File: src/rtl/msk_ref_sni_pipe_if.sv
// -----------------------------------------------------------------------------
// msk_ref_sni_pipe_if
// Handshake bundle for the SNI refresh pipe: input sharing channel, randomness
// channel and refreshed output channel, each with valid/ready.
//   in_data/in_valid/in_ready    : d*W-bit input sharing, share i at [i*W +: W]
//   rnd/rnd_valid/rnd_ready      : RNDW bits of fresh randomness
//   out_data/out_valid/out_ready : d*W-bit refreshed sharing
// Modports: slave = refresh block view, master = producer/consumer view.
// -----------------------------------------------------------------------------
interface msk_ref_sni_pipe_if #(
    parameter int d = 2,
    parameter int W = 1,
    parameter int L = 1
);
    localparam int RNDW = (d == 1) ? 1 : ((d == 2) ? W : L * d * W);

    logic [d*W-1:0]  in_data;
    logic            in_valid;
    logic            in_ready;
    logic [RNDW-1:0] rnd;
    logic            rnd_valid;
    logic            rnd_ready;
    logic [d*W-1:0]  out_data;
    logic            out_valid;
    logic            out_ready;

    modport slave (
        input  in_data, in_valid, rnd, rnd_valid, out_ready,
        output in_ready, rnd_ready, out_data, out_valid
    );

    modport master (
        output in_data, in_valid, rnd, rnd_valid, out_ready,
        input  in_ready, rnd_ready, out_data, out_valid
    );
endinterface

File: src/rtl/msk_ref_sni_pipe.sv
// -----------------------------------------------------------------------------
// msk_ref_sni_pipe
// SNI refresh of a W-bit, d-share Boolean sharing. Randomness is turned into a
// sharing of zero and parked in a one-entry registered mask buffer; the data is
// XORed with that registered mask in a single output register stage.
//   clk : clock, rising edge
//   rst : synchronous active-high reset (clears valid flags only by default)
//   bus : msk_ref_sni_pipe_if.slave (in / rnd / out valid-ready channels)
// Optional build macro MSKREF_SNI_ZEROIZE_EN: reset and consumption also clear
// the data and mask registers so stale shares never linger.
// -----------------------------------------------------------------------------
module msk_ref_sni_pipe #(
    parameter int d = 2,
    parameter int W = 1,
    parameter int L = 1
) (
    input  logic               clk,
    input  logic               rst,
    msk_ref_sni_pipe_if.slave  bus
);
    localparam int DW = d * W;

    logic in_fire, rnd_fire, out_fire;
    logic mask_full;
    logic [DW-1:0] mask_nxt;

    (* keep = "true" *) logic [DW-1:0] mask_q;
    (* keep = "true" *) logic [DW-1:0] out_data_q;
    (* keep = "true" *) logic          out_valid_q;

    assign in_fire  = bus.in_valid  & bus.in_ready;
    assign rnd_fire = bus.rnd_valid & bus.rnd_ready;
    assign out_fire = out_valid_q   & bus.out_ready;

    // Zero-sharing built from randomness only; data never sees rnd directly.
    generate
        if (d == 1) begin : g_mask_d1
            assign mask_nxt = '0;
        end else if (d == 2) begin : g_mask_d2
            assign mask_nxt = {2{bus.rnd[W-1:0]}};
        end else begin : g_mask_ring
            // Each layer XORs r_l with itself rotated by one share, so every
            // random share appears in exactly two output shares.
            always_comb begin
                mask_nxt = '0;
                for (int l = 0; l < L; l++) begin
                    for (int i = 0; i < d; i++) begin
                        mask_nxt[i*W +: W] = mask_nxt[i*W +: W]
                            ^ bus.rnd[(l*d + i)*W +: W]
                            ^ bus.rnd[(l*d + (i + d - 1) % d)*W +: W];
                    end
                end
            end
        end
    endgenerate

    // One-entry mask buffer.
    generate
        if (d == 1) begin : g_buf_d1
            assign mask_full     = 1'b1;
            assign mask_q        = '0;
            assign bus.rnd_ready = 1'b0;
        end else begin : g_buf
            (* keep = "true" *) logic mask_full_q;

            assign mask_full = mask_full_q;
            // Refill allowed in the consuming cycle so streaming has no bubble;
            // an unused mask is never overwritten.
            assign bus.rnd_ready = !mask_full_q | in_fire;

            always_ff @(posedge clk) begin
                if (rst) begin
                    mask_full_q <= 1'b0;
`ifdef MSKREF_SNI_ZEROIZE_EN
                    mask_q      <= '0;
`endif
                end else begin
                    mask_full_q <= rnd_fire | (mask_full_q & !in_fire);
                    if (rnd_fire) begin
                        mask_q <= mask_nxt;
                    end
`ifdef MSKREF_SNI_ZEROIZE_EN
                    else if (in_fire) begin
                        mask_q <= '0;
                    end
`endif
                end
            end
        end
    endgenerate

    // Output register stage.
    assign bus.in_ready  = mask_full & (!out_valid_q | bus.out_ready);
    assign bus.out_data  = out_data_q;
    assign bus.out_valid = out_valid_q;

    always_ff @(posedge clk) begin
        if (rst) begin
            out_valid_q <= 1'b0;
`ifdef MSKREF_SNI_ZEROIZE_EN
            out_data_q  <= '0;
`endif
        end else if (in_fire) begin
            out_data_q  <= bus.in_data ^ mask_q;
            out_valid_q <= 1'b1;
        end else if (out_fire) begin
            out_valid_q <= 1'b0;
`ifdef MSKREF_SNI_ZEROIZE_EN
            out_data_q  <= '0;
`endif
        end
    end
endmodule
File: src/flat_wrapper.sv
// flat-port wrapper written by rule: the top's interface ports become plain ports
module msk_ref_sni_pipe_flat 
#(
    parameter int d = 2,
    parameter int W = 1,
    parameter int L = 1
)
  (clk, rst, bus_in_data, bus_in_valid, bus_rnd, bus_rnd_valid, bus_out_ready, bus_in_ready, bus_rnd_ready, bus_out_data, bus_out_valid);
  msk_ref_sni_pipe_if #(.d(d), .W(W), .L(L)) bus_i ();
  input  logic clk;
  input  logic rst;
  input wire logic [$bits(bus_i.in_data)-1:0] bus_in_data;
  input wire logic [$bits(bus_i.in_valid)-1:0] bus_in_valid;
  input wire logic [$bits(bus_i.rnd)-1:0] bus_rnd;
  input wire logic [$bits(bus_i.rnd_valid)-1:0] bus_rnd_valid;
  input wire logic [$bits(bus_i.out_ready)-1:0] bus_out_ready;
  output wire logic [$bits(bus_i.in_ready)-1:0] bus_in_ready;
  output wire logic [$bits(bus_i.rnd_ready)-1:0] bus_rnd_ready;
  output wire logic [$bits(bus_i.out_data)-1:0] bus_out_data;
  output wire logic [$bits(bus_i.out_valid)-1:0] bus_out_valid;
  assign bus_i.in_data = bus_in_data;
  assign bus_i.in_valid = bus_in_valid;
  assign bus_i.rnd = bus_rnd;
  assign bus_i.rnd_valid = bus_rnd_valid;
  assign bus_i.out_ready = bus_out_ready;
  assign bus_in_ready = bus_i.in_ready;
  assign bus_rnd_ready = bus_i.rnd_ready;
  assign bus_out_data = bus_i.out_data;
  assign bus_out_valid = bus_i.out_valid;
  msk_ref_sni_pipe #(.d(d), .W(W), .L(L)) u_core (.clk(clk), .rst(rst), .bus(bus_i));
endmodule
File: config.mk
export PLATFORM = ihp-sg13g2
export DESIGN_NAME = msk_ref_sni_pipe_flat
export DESIGN_NICKNAME = d
export VERILOG_FILES = /design/src/rtl/msk_ref_sni_pipe_if.sv /design/src/rtl/msk_ref_sni_pipe.sv /design/src/flat_wrapper.sv
export SDC_FILE = /design/constraint.sdc
export NUM_CORES = 1
export LEC_CHECK = 0
export CAP_MARGIN = 30
export CORE_AREA = 20 20 83 86
export DETAILED_ROUTE_END_ITERATION = 8
export DIE_AREA = 0 0 103 106
export DONT_BUFFER_PORTS = 1
export GPL_ROUTABILITY_DRIVEN = 0
export SYNTH_ARGS = -nofsm -noshare
export SYNTH_HDL_FRONTEND = slang
export SYNTH_SLANG_ARGS = --single-unit
File: constraint.sdc
create_clock -name clk -period 0.8 [get_ports clk]
set_input_delay 0.04 -clock clk [delete_from_list [all_inputs] [get_ports clk]]
set_output_delay 0.04 -clock clk [all_outputs]
set_load 0.05 [all_outputs]
# Word level (Yosys, flattened, before mapping)
# Cells that the tools add are included.
# totals
reg_bits,5
input_bits,8
output_inout_bits,5
elab_cells,22
# op_classes
n_mux,2
bitwise_logic,10
n_reduce_logical,6
# op_table
op,n
$and 1x1->1,5
$reduce_and 2->1,2
$logic_not 1->1,3
$or 1x1->1,3
$mux 1,2
$reduce_bool 2->1,1
$xor 2x2->2,1
$not 1->1,1

# Depth between registers and ports, before layout
# Gate-level depths: netlist of run 1.
# logic_depth
ltp_word,7
depth_mapped,3
mapped_depth_nobuf,3

# Least setup slack after synthesis of run 1
# Ideal clock, no wire load.
# synth_timing
kind,reg2reg
start,"register u_core.out_valid_q, in the netlist u_core.bus.out_valid"
end,register u_core.g_buf.mask_full_q
setup_ns,0.127
t_arrival_ns,0.785
required_ns,0.673
setup_slack_ns,-0.112
stages_incl_launch_ff,4
n_path_buf,0
period_less_slack_ns,0.912
path_cell_list,dfrbpq_1 -> nand2b_2 -> a21o_1 -> a21oi_1
# synth_between
elab_chain_cells,7
elab_cells_between_ends,9
classes_between,bitwise: 7; reduce/logical: 2
# synth_rtl
item,line_no,source
from (decl),msk_ref_sni_pipe.sv:29,"(* keep = ""true"" *) logic out_valid_q;"
from (signal assigned),msk_ref_sni_pipe.sv:99,out_valid_q <= 1'b0;
from (signal assigned),msk_ref_sni_pipe.sv:105,out_valid_q <= 1'b1;
from (signal assigned),msk_ref_sni_pipe.sv:107,out_valid_q <= 1'b0;
$logic_not 1->1,msk_ref_sni_pipe.sv:93,assign bus.in_ready = mask_full & (!out_valid_q | bus.out_ready);
$or 1x1->1,msk_ref_sni_pipe.sv:93,
$and 1x1->1,msk_ref_sni_pipe.sv:93,
$and 1x1->1,msk_ref_sni_pipe.sv:31,assign in_fire = bus.in_valid & bus.in_ready;
$or 1x1->1,msk_ref_sni_pipe.sv:69,assign bus.rnd_ready = !mask_full_q | in_fire;
net bus_rnd_ready,flat_wrapper.sv:18,output wire logic [$bits(bus_i.rnd_ready)-1:0] bus_rnd_ready;
$and 1x1->1,msk_ref_sni_pipe.sv:32,assign rnd_fire = bus.rnd_valid & bus.rnd_ready;
$or 1x1->1,msk_ref_sni_pipe.sv:78,mask_full_q <= rnd_fire | (mask_full_q & !in_fire);
to (signal assigned),msk_ref_sni_pipe.sv:78,
to (decl),msk_ref_sni_pipe.sv:64,"(* keep = ""true"" *) logic mask_full_q;"
# The timed path passes the listed nets, and every way through them passes these cells.
# A chain may end at the register's enable or synchronous reset.

# Worst setup path after layout of run 1
# layout_timing
start,"register u_core.out_valid_q, in the netlist u_core.bus.out_valid"
end,output port bus_rnd_ready
# layout_between
elab_chain_cells,5
# layout_rtl
item,line_no
$logic_not 1->1,msk_ref_sni_pipe.sv:93
$or 1x1->1,msk_ref_sni_pipe.sv:93
$and 1x1->1,msk_ref_sni_pipe.sv:93
$and 1x1->1,msk_ref_sni_pipe.sv:31
$or 1x1->1,msk_ref_sni_pipe.sv:69
to (decl),flat_wrapper.sv:18
# Every way passes these cells.

==> summary.txt, run 1 <==
Drt
  • Vias: around 180
  • Routed WL per cell: ~27 um
  • DR iter-0 viols: 37
  • Via density per instance: roughly 4.7
  • First-pass DRT Iterations: 2
  • ANT nets after route: 0
  • Drt drc: 0
  • Final WL: around 1.1 mm

Global routing
  • Metal3 Usage GRT: 0.0313
  • Largest net degree at the start of global routing: 6
  • Gr usage total: 0.0152
  • First-pass GRT wire length: roughly 1.5 mm
  • Vias in the first global route: roughly 190
  • Grt Metal4 use: 0
  • Initial antenna violation count: 0
  • GR peak layer: Metal3
  • Congestion Overflow GR: 0
  • Metal2 Usage GRT: 0.0290

Finish
  • Multi-input logic area: about 180 um2
  • Share of post-route cells with drive strength above 1: 0.205
  • Register area: roughly 250 um2
  • Diode count: 0
  • Commonest non-fill, non-tap cell in the layout: tiehi
  • Nets@finish: 48
  • Cell Count, Final, Fillers Out: 39
  • Highest-count cells in the layout ignoring fill and taps: tiehi, inv_1, buf_2, buf_1, dfrbpq_1
  • Fillers: roughly 280
  • Layout area overhead: 29.3%

Floorplan
  • Die area: 10900 um2
  • Tap Count: 0
  • Cell Rows: 16
  • Io pins: 13
  • Starting density of the core: 0.123
  • Die Ht: 106 um
  • Die Wd: around 100 um
  • Core area: 3770 um2

Power
  • Comb power frac: 0.224
  • Part of the power in registers: 0.577
  • Leakage: 199 nW
  • Power per cell area: approximately 1200 nW/um2
  • Switching Fraction: 0.262
  • Switch Pwr: 0.193 mW
  • Pint: around 0.54 mW
  • Clock Power Share: 0.199
  • Worst VDD drop: roughly 2400 uV

Worst setup path
  • Crit path max fanout: 4
  • WP data required: 0.76 ns
  • Max stage delay on crit path: approximately 0.20 ns
  • Type of origin of the critical path: register
  • Worst path top cell family by delay: flip-flops
  • Worst setup EP type: output port
  • CP Cell Sequence: nand2b_2 -> a21o_2 -> buf_2
  • Critical path launch point: u_core.bus.out_valid
  • RR Endpoint: u_core.bus.out_data[1]
  • Arrival @ worst endpoint: 0.72 ns
  • Worst path slowest cell: dfrbpq_2
  • Critical Path Sink: bus_rnd_ready
  • WS Path Type: register to output port
  • Critical path buffers and inverters: 1
  • Reg2reg setup slack: ~0.090 ns
  • R2r worst-path depth: 4
  • R2R Path Start: u_core.bus.out_valid
  • Instance count on the critical path: 3

Clock tree
  • CTS clk-pin slew, worst paths: around 0.040 ns
  • Cts bufs inserted: 3
  • H-tree depth: 1
  • Clock Tree Buf Depth: 2
  • Clock Sinks: 5
  • Skew-Pair Late Insertion Delay: approximately 0.15 ns
  • Post_cts resized: 0
  • Clock tree from TritonCTS: built
  • Root Driver: buf_2

Placed design
  • Cells after DPL: 31
  • Port Buffers: 0

Synthesis
  • Ys Warns: 1
  • Synthesized cell area: approximately 460 um2
  • Post-synthesis average cell area: ~19 um2
  • Syn Inst Count: 25

Job
  • Max-cap violations: 0

STA
  • Setup violations, final: 0
  • Setup TNS: 0 ns
  • Slew Limit Fails: 0
  • Rel. slew slack: 0.908
  • Fin crit share: 0.946
  • Clock skew: 0.00624 ns
  • Worst Max-Slew Pin Slew: about 0.23 ns
  • Tmin final: ~0.76 ns
  • Final hold vios: 0
  • Fmax: roughly 1.3 GHz
  • RSZ-0062 raised after global routing: false
  • Max-fanout violation count: 0

Outcome
  • Status: completed

Hold path
  • HP Class: input pin to register
  • Min-delay src: bus_rnd
final cells by class:
cell class / instances / share of cell area
Clock buffer: 3 / 0.0453
Sequential cell: 5 / 0.411
Inverter: 3 / 0.0272
Clock inverter: 1 / 0.00906
Timing Repair Buffer: 8 / 0.142
Tie cell: 5 / 0.0604
Multi-Input combinational cell: 14 / 0.305
timing repair:
item                                    CTS  global route
endpoints found under the setup margin    2             0
endpoints found under the hold margin     2             0
setup buffers                             2             0
hold buffers                              2             0
power by group through the flow:
stage	Clock (mW)	Combinational, mW	Sequential [mW]
final	0.147	0.164	0.424
after floorplan	0	0.141	0.428
after global placement	0	0.157	0.429
after detailed placement	0	0.159	0.430
after global routing	0.160	0.175	0.430
after CTS	0.150	0.168	0.426
stage by stage:
stage	power (mW)	utilization	hold WS, ns	setup slack, ns	instance area (um2)
3_5_place_dp	0.589	0.136	0.0944	0.00250	513
3_3_place_gp	0.586	0.136	0.0938	0.0530	513
6_report	0.735	0.159	0.0179	0.0433	601
2_1_floorplan	0.569	-	0.0927	0.0254	497
5_1_grt	0.765	0.159	0.00730	0.0164	601
4_1_cts	0.743	0.159	0.0163	0.0478	601
flip-flops by register name (all words and copies together) (netlist names):
register	cells
u_core.bus.out_data	2
u_core.bus.out_valid	1
u_core.g_buf.mask_full_q	1
u_core.mask_q	1
per-layer routing:
| metal | part of all wire | wire length, um |
|---|---|---|
| Metal2 | 0.46 | 481 |
| Metal3 | 0.53 | 558 |
| Metal4 | 0.010 | 11 |
| Metal5 | 0 | 0 |
how the worst min path moves through the flow:
stage,to,depth (start not counted),slack (ns)
after global placement,u_core.g_buf.mask_full_q,1,0.09
after CTS,u_core.mask_q[0],1,0.02
after floorplan,u_core.g_buf.mask_full_q,1,0.09
after detailed placement,u_core.g_buf.mask_full_q,1,0.09
final,u_core.mask_q[0],1,0.02
after global routing,u_core.mask_q[0],1,0.007
worst register-to-register path, stage by stage (launching register included):
cell	delay, ns
dfrbpq_2	0.19
nand2b_2	0.05
nand4_1	0.11
buf_4	0.11
mux2_1	0.12
No activity file was read; power rests on OpenSTA's default activity.
==> run 2, diff against run 1 <==
==> constraint.sdc (replaced) <==
create_clock -name clk -period 0.8 [get_ports clk]
set_input_delay 0.04 -clock clk [delete_from_list [all_inputs] [get_ports clk]]
set_output_delay 0.04 -clock clk [all_outputs]
set_load 0.01 [all_outputs]
==> summary.txt, run 2 (synthesis gave the netlist of run 1 again) <==
Finish
  • Nets@finish: 46
  • Max FFs per register: 2
  • Layout area overhead: 25.0%
  • Share of post-route cells with drive strength above 1: 0.135
  • Final core utilization: 0.154
  • Diode count: 0
  • Highest-count cells in the layout ignoring fill and taps: dfrbpq_1, tiehi, inv_1
  • Fin area: between 500 and 600 um2
  • Fillers: 279

Drt
  • Routed WL per cell: between 20 and 30 um
  • Routed Metal3 length: between 500 and 600 um
  • Metal4 WL post-DR: 2 um
  • Final WL: roughly 980 um
  • Drt drc: 0
  • ANT nets after route: 0
  • Vias: ~180
  • DR iter-0 viols: 15
  • Metal2 wire length: between 400 and 500 um
  • Via density per instance: 4.92
  • First-pass DRT Iterations: 2

STA
  • RSZ-0062 raised after global routing: false
  • Slew Limit Fails: 0
  • Fin crit share: 0.908
  • Final hold vios: 0
  • Setup violations, final: 0
  • Max-fanout violation count: 0
  • Fmax: about 1.4 GHz
  • Worst Max-Slew Pin Slew: 0.123 ns
  • Rel. slew slack: 0.951
  • Tmin final: approximately 0.73 ns
  • Final worst slack: around 0.074 ns
  • Clock skew: between 0.005 and 0.006 ns

Clock tree
  • Clock tree from TritonCTS: built
  • Clock Sinks: 5
  • Root Driver: buf_2
  • Cts bufs inserted: 3
  • Skew-Pair Late Insertion Delay: 0.14 ns
  • Clock Tree Buf Depth: 2
  • Post_cts resized: 0
  • H-tree depth: 1
  • CTS clk-pin slew, worst paths: approximately 0.04 ns

Floorplan
  • Die Wd: just over 100 um
  • Core area: 3770 um2
  • Die area: approximately 11000 um2
  • Io pins: 13
  • Starting density of the core: 0.123
  • Cell Rows: 16
  • Tap Count: 0
  • Die Ht: 106 um

Worst setup path
  • CP Cell Sequence: nand2b_2 -> buf_1 -> a21o_1 -> a21oi_1
  • WP data required: approximately 0.8 ns
  • Worst setup EP type: register
  • Arrival @ worst endpoint: 0.75 ns
  • Type of origin of the critical path: register
  • Worst path top cell family by delay: compound AO/OA/AOI/OAI gates
  • Worst path slowest cell: dfrbpq_1
  • Critical path buffers and inverters: 1
  • WS Path Type: register to register
  • Crit path max fanout: 3
  • Max stage delay on crit path: roughly 0.21 ns

Power
  • Switching Fraction: 0.182
  • Power Total: around 0.65 mW
  • Pint: roughly 0.53 mW
  • Clock Power Share: 0.219
  • Worst VDD drop: 2860 uV
  • Power per cell area: 1110 nW/um2
  • Switch Pwr: 0.118 mW
  • Leakage: ~200 nW
  • Comb power frac: 0.104
  • Part of the power in registers: 0.677

Placed design
  • Port Buffers: 0
  • Dpl cell area: ~500 um2
  • Pre-CTS setup slack: -0.00952 ns

Global routing
  • Congestion Overflow GR: 0
  • Largest net degree at the start of global routing: 6
  • Vias in the first global route: slightly above 200
  • Initial antenna violation count: 0
  • First-pass GRT wire length: ~1.5 mm
  • Gr usage total: 0.0144

Job
  • Max-cap violations: 0

Hold path
  • HP Class: input pin to register

Outcome
  • Status: completed
-- run 2: changes by cell type in the layout (fill, tap and decap cells not counted), sizes merged --
cell / delta
buf: -2
-- run 2: path summary, 6_finish.rpt --
| kind | startpoint | to | slack [ns] | cells after the start |
|---|---|---|---|---|
| max | u_core.bus.out_valid | u_core.g_buf.mask_full_q | 0.07 | 4 |
| min | bus_rnd | u_core.mask_q[0] | 0.02 | 1 |
| max reg2reg | u_core.bus.out_valid | u_core.g_buf.mask_full_q | 0.07 | 4 |
| min reg2reg | u_core.bus.out_data[0] | u_core.bus.out_data[0] | 0.35 | 1 |
-- run 2: layout make-up --
type	instances	area, um2	area share
clock buffers	3	27.2	0.0469
clock inverters	1	5.44	0.00938
inverters	3	16.3	0.0281
multi-input cells	14	181	0.313
flip-flops and latches	5	245	0.422
tie cells	5	36.3	0.0625
repair buffers	6	68.9	0.119
-- run 2: per-layer routing --
layer	up-vias	track usage	part of all wire
Metal1	103	-	-
Metal2	77	0.0271	0.43
Metal3	2	0.0296	0.57
Metal4	0	0	0.0020
Metal5	-	0	0
-- run 2: power by group through the flow --
stage | Sequential [mW] | Clock, mW | Combinational (mW)
floorplan | 0.424 | 0 | 0.0761
global placement | 0.445 | 0 | 0.0574
detailed placement | 0.446 | 0 | 0.0585
CTS | 0.443 | 0.144 | 0.0672
global route | 0.446 | 0.159 | 0.0742
finish | 0.438 | 0.142 | 0.0672
-- run 2: through the flow --
stage	hold WS, ns	TNS [ns]	instances
final	0.0213	0	37
after global routing	0.00772	0	37
after CTS	0.0184	0	37
after detailed placement	0.0980	-0.0136	30
after global placement	0.0972	0	30
after floorplan	0.0927	0	29
-- run 2: timing repair --
action                                  in CTS  in global routing
setup buffers                                1                  0
hold endpoints to repair                     2                  0
endpoints found under the setup margin       2                  0
hold buffers                                 2                  0
==> run 3, diff against run 2 <==
- SETUP_SLACK_MARGIN: unset -> 0.1
- clock period: 0.8 -> 0.9 ns (I/O delays scaled with it)
==> summary.txt, run 3 (synthesis gave the netlist of run 1 again) <==
Worst setup path
  • WP data required: just over 0.9 ns
  • Worst setup EP type: register
  • R2R Path Start: u_core.bus.out_valid
  • Crit path max fanout: 4
  • Type of origin of the critical path: register
  • Critical path launch point: u_core.bus.out_valid
  • Reg2reg setup slack: about 0.15 ns
  • Arrival @ worst endpoint: between 0.7 and 0.8 ns
  • WS Path Type: register to register
  • R2r worst-path depth: 4
  • Max stage delay on crit path: ~0.19 ns
  • RR Endpoint: u_core.bus.out_data[1]
  • Worst path slowest cell: dfrbpq_2
  • CP Cell Sequence: nand2b_2 -> nand4_1 -> buf_4 -> mux2_1

Finish
  • Diode count: 0
  • Commonest non-fill, non-tap cell in the layout: tiehi
  • Layout area overhead: 25.8%
  • Fin area: 584 um2
  • Max FFs per register: 2
  • Cell Count, Final, Fillers Out: 37
  • Share of post-route cells with drive strength above 1: 0.189
  • Final core utilization: 0.155
  • Highest-count cells in the layout ignoring fill and taps: tiehi, inv_1, buf_2, dfrbpq_1, mux2_1
  • Nets@finish: 46

Drt
  • Final WL: 1.07 mm
  • Drt drc: 0
  • Routed Metal3 length: 586 um
  • First-pass DRT Iterations: 2
  • DR iter-0 viols: 12
  • ANT nets after route: 0
  • Vias: 183
  • Via density per instance: approximately 4.9
  • Routed WL per cell: 28.8 um
  • Metal2 wire length: 480 um
  • Metal4 WL post-DR: 0 um

Floorplan
  • Cell Rows: 16
  • Die Wd: around 100 um
  • Starting density of the core: 0.123
  • Core area: 3770 um2
  • Die Ht: roughly 110 um
  • Die area: around 11000 um2
  • Tap Count: 0
  • Io pins: 13

STA
  • Clock skew: about 0.0055 ns
  • Setup violations, final: 0
  • Final worst slack: ~0.15 ns
  • Max-fanout violation count: 0
  • Final hold vios: 0
  • Fmax: approximately 1.3 GHz
  • Setup TNS: 0 ns
  • Worst Max-Slew Pin Slew: approximately 0.12 ns
  • Fin crit share: 0.837
  • Slew Limit Fails: 0
  • Hold_ws: about 0.026 ns
  • RSZ-0062 raised after global routing: false
  • Tmin final: roughly 0.75 ns
  • Rel. slew slack: 0.951

Hold path
  • Min-delay src: bus_rnd
  • Sink of the worst hold path: u_core.mask_q[0]
  • WHS Path Cells: 1
  • HP Class: input pin to register

Power
  • Pint: approximately 0.47 mW
  • Part of the power in registers: 0.675
  • Switching Fraction: 0.187
  • Power Total: ~0.58 mW
  • Switch Pwr: 0.108 mW
  • Leakage: between 150 and 200 nW
  • Comb power frac: 0.106
  • Clock Power Share: 0.219
  • Worst VDD drop: between 2000 and 3000 uV
  • Power per cell area: a little under 1000 nW/um2

Clock tree
  • Clock tree from TritonCTS: built
  • Clock Sinks: 5
  • Cts bufs inserted: 3
  • Clock Tree Buf Depth: 2
  • CTS clk-pin slew, worst paths: 0.04 ns
  • H-tree depth: 1
  • Root Driver: buf_2
  • Skew-Pair Late Insertion Delay: ~0.14 ns

Global routing
  • Congestion Overflow GR: 0
  • Gr usage total: 0.0156
  • Largest net degree at the start of global routing: 6
  • Vias in the first global route: roughly 210
  • First-pass GRT wire length: roughly 1.5 mm
  • Initial antenna violation count: 0

Placed design
  • Dpl cell area: 486 um2
  • Cells after DPL: 28
  • Pre-CTS setup slack: around 0.075 ns
  • Port Buffers: 0

Outcome
  • Status: completed

Job
  • Max-cap violations: 0
run 3: worst max path at each step:
stage	end	slack, ns
global route	u_core.bus.out_data[1]	0.10
detailed placement	u_core.bus.out_data[1]	0.07
finish	u_core.bus.out_data[1]	0.15
floorplan	u_core.bus.out_data[0]	0.18
CTS	u_core.mask_q[0]	0.10
global placement	u_core.mask_q[0]	0.12
run 3: power groups by stage:
stage               clock network [mW]  registers, mW  logic, mW
floorplan                            0          0.377     0.0676
global placement                     0          0.395     0.0508
detailed placement                   0          0.396     0.0515
CTS                              0.130          0.393     0.0599
global route                     0.145          0.397     0.0669
finish                           0.127          0.391     0.0614
run 3: final cells by class:
class                      instances  area (um2)
timing repair buffer               6        70.8
tie                                5        36.3
fill                             284        3190
multi-input combinational         14         181
clock buffer                       3        27.2
clock inverter                     1        5.44
sequential                         5         247
inverter                           3        16.3
run 3: critical path: cells and delay by family, from the launching register on:
kind / cells / cell delay (ns)
and+or+nand+nor: 2 / 0.20
DFF: 1 / 0.19
muxes: 1 / 0.13
buffers and inverters: 1 / 0.12
run 3: repair_timing:
item | 4_1_cts | 5_1_grt
setup buffers | 2 | 1
hold endpoints to repair | 2 | 0
gates resized for setup | 0 | 2
hold buffers | 2 | 0
endpoints found under the setup margin | 2 | 3
pin swaps | 1 | 2
run 3: routing by layer:
metal,vias to the layer above,track usage,share of wire
Metal2,80,0.0317,0.45
Metal3,0,0.0306,0.55
Metal4,0,0,0
Metal5,-,0,0
Metal1,103,-,-
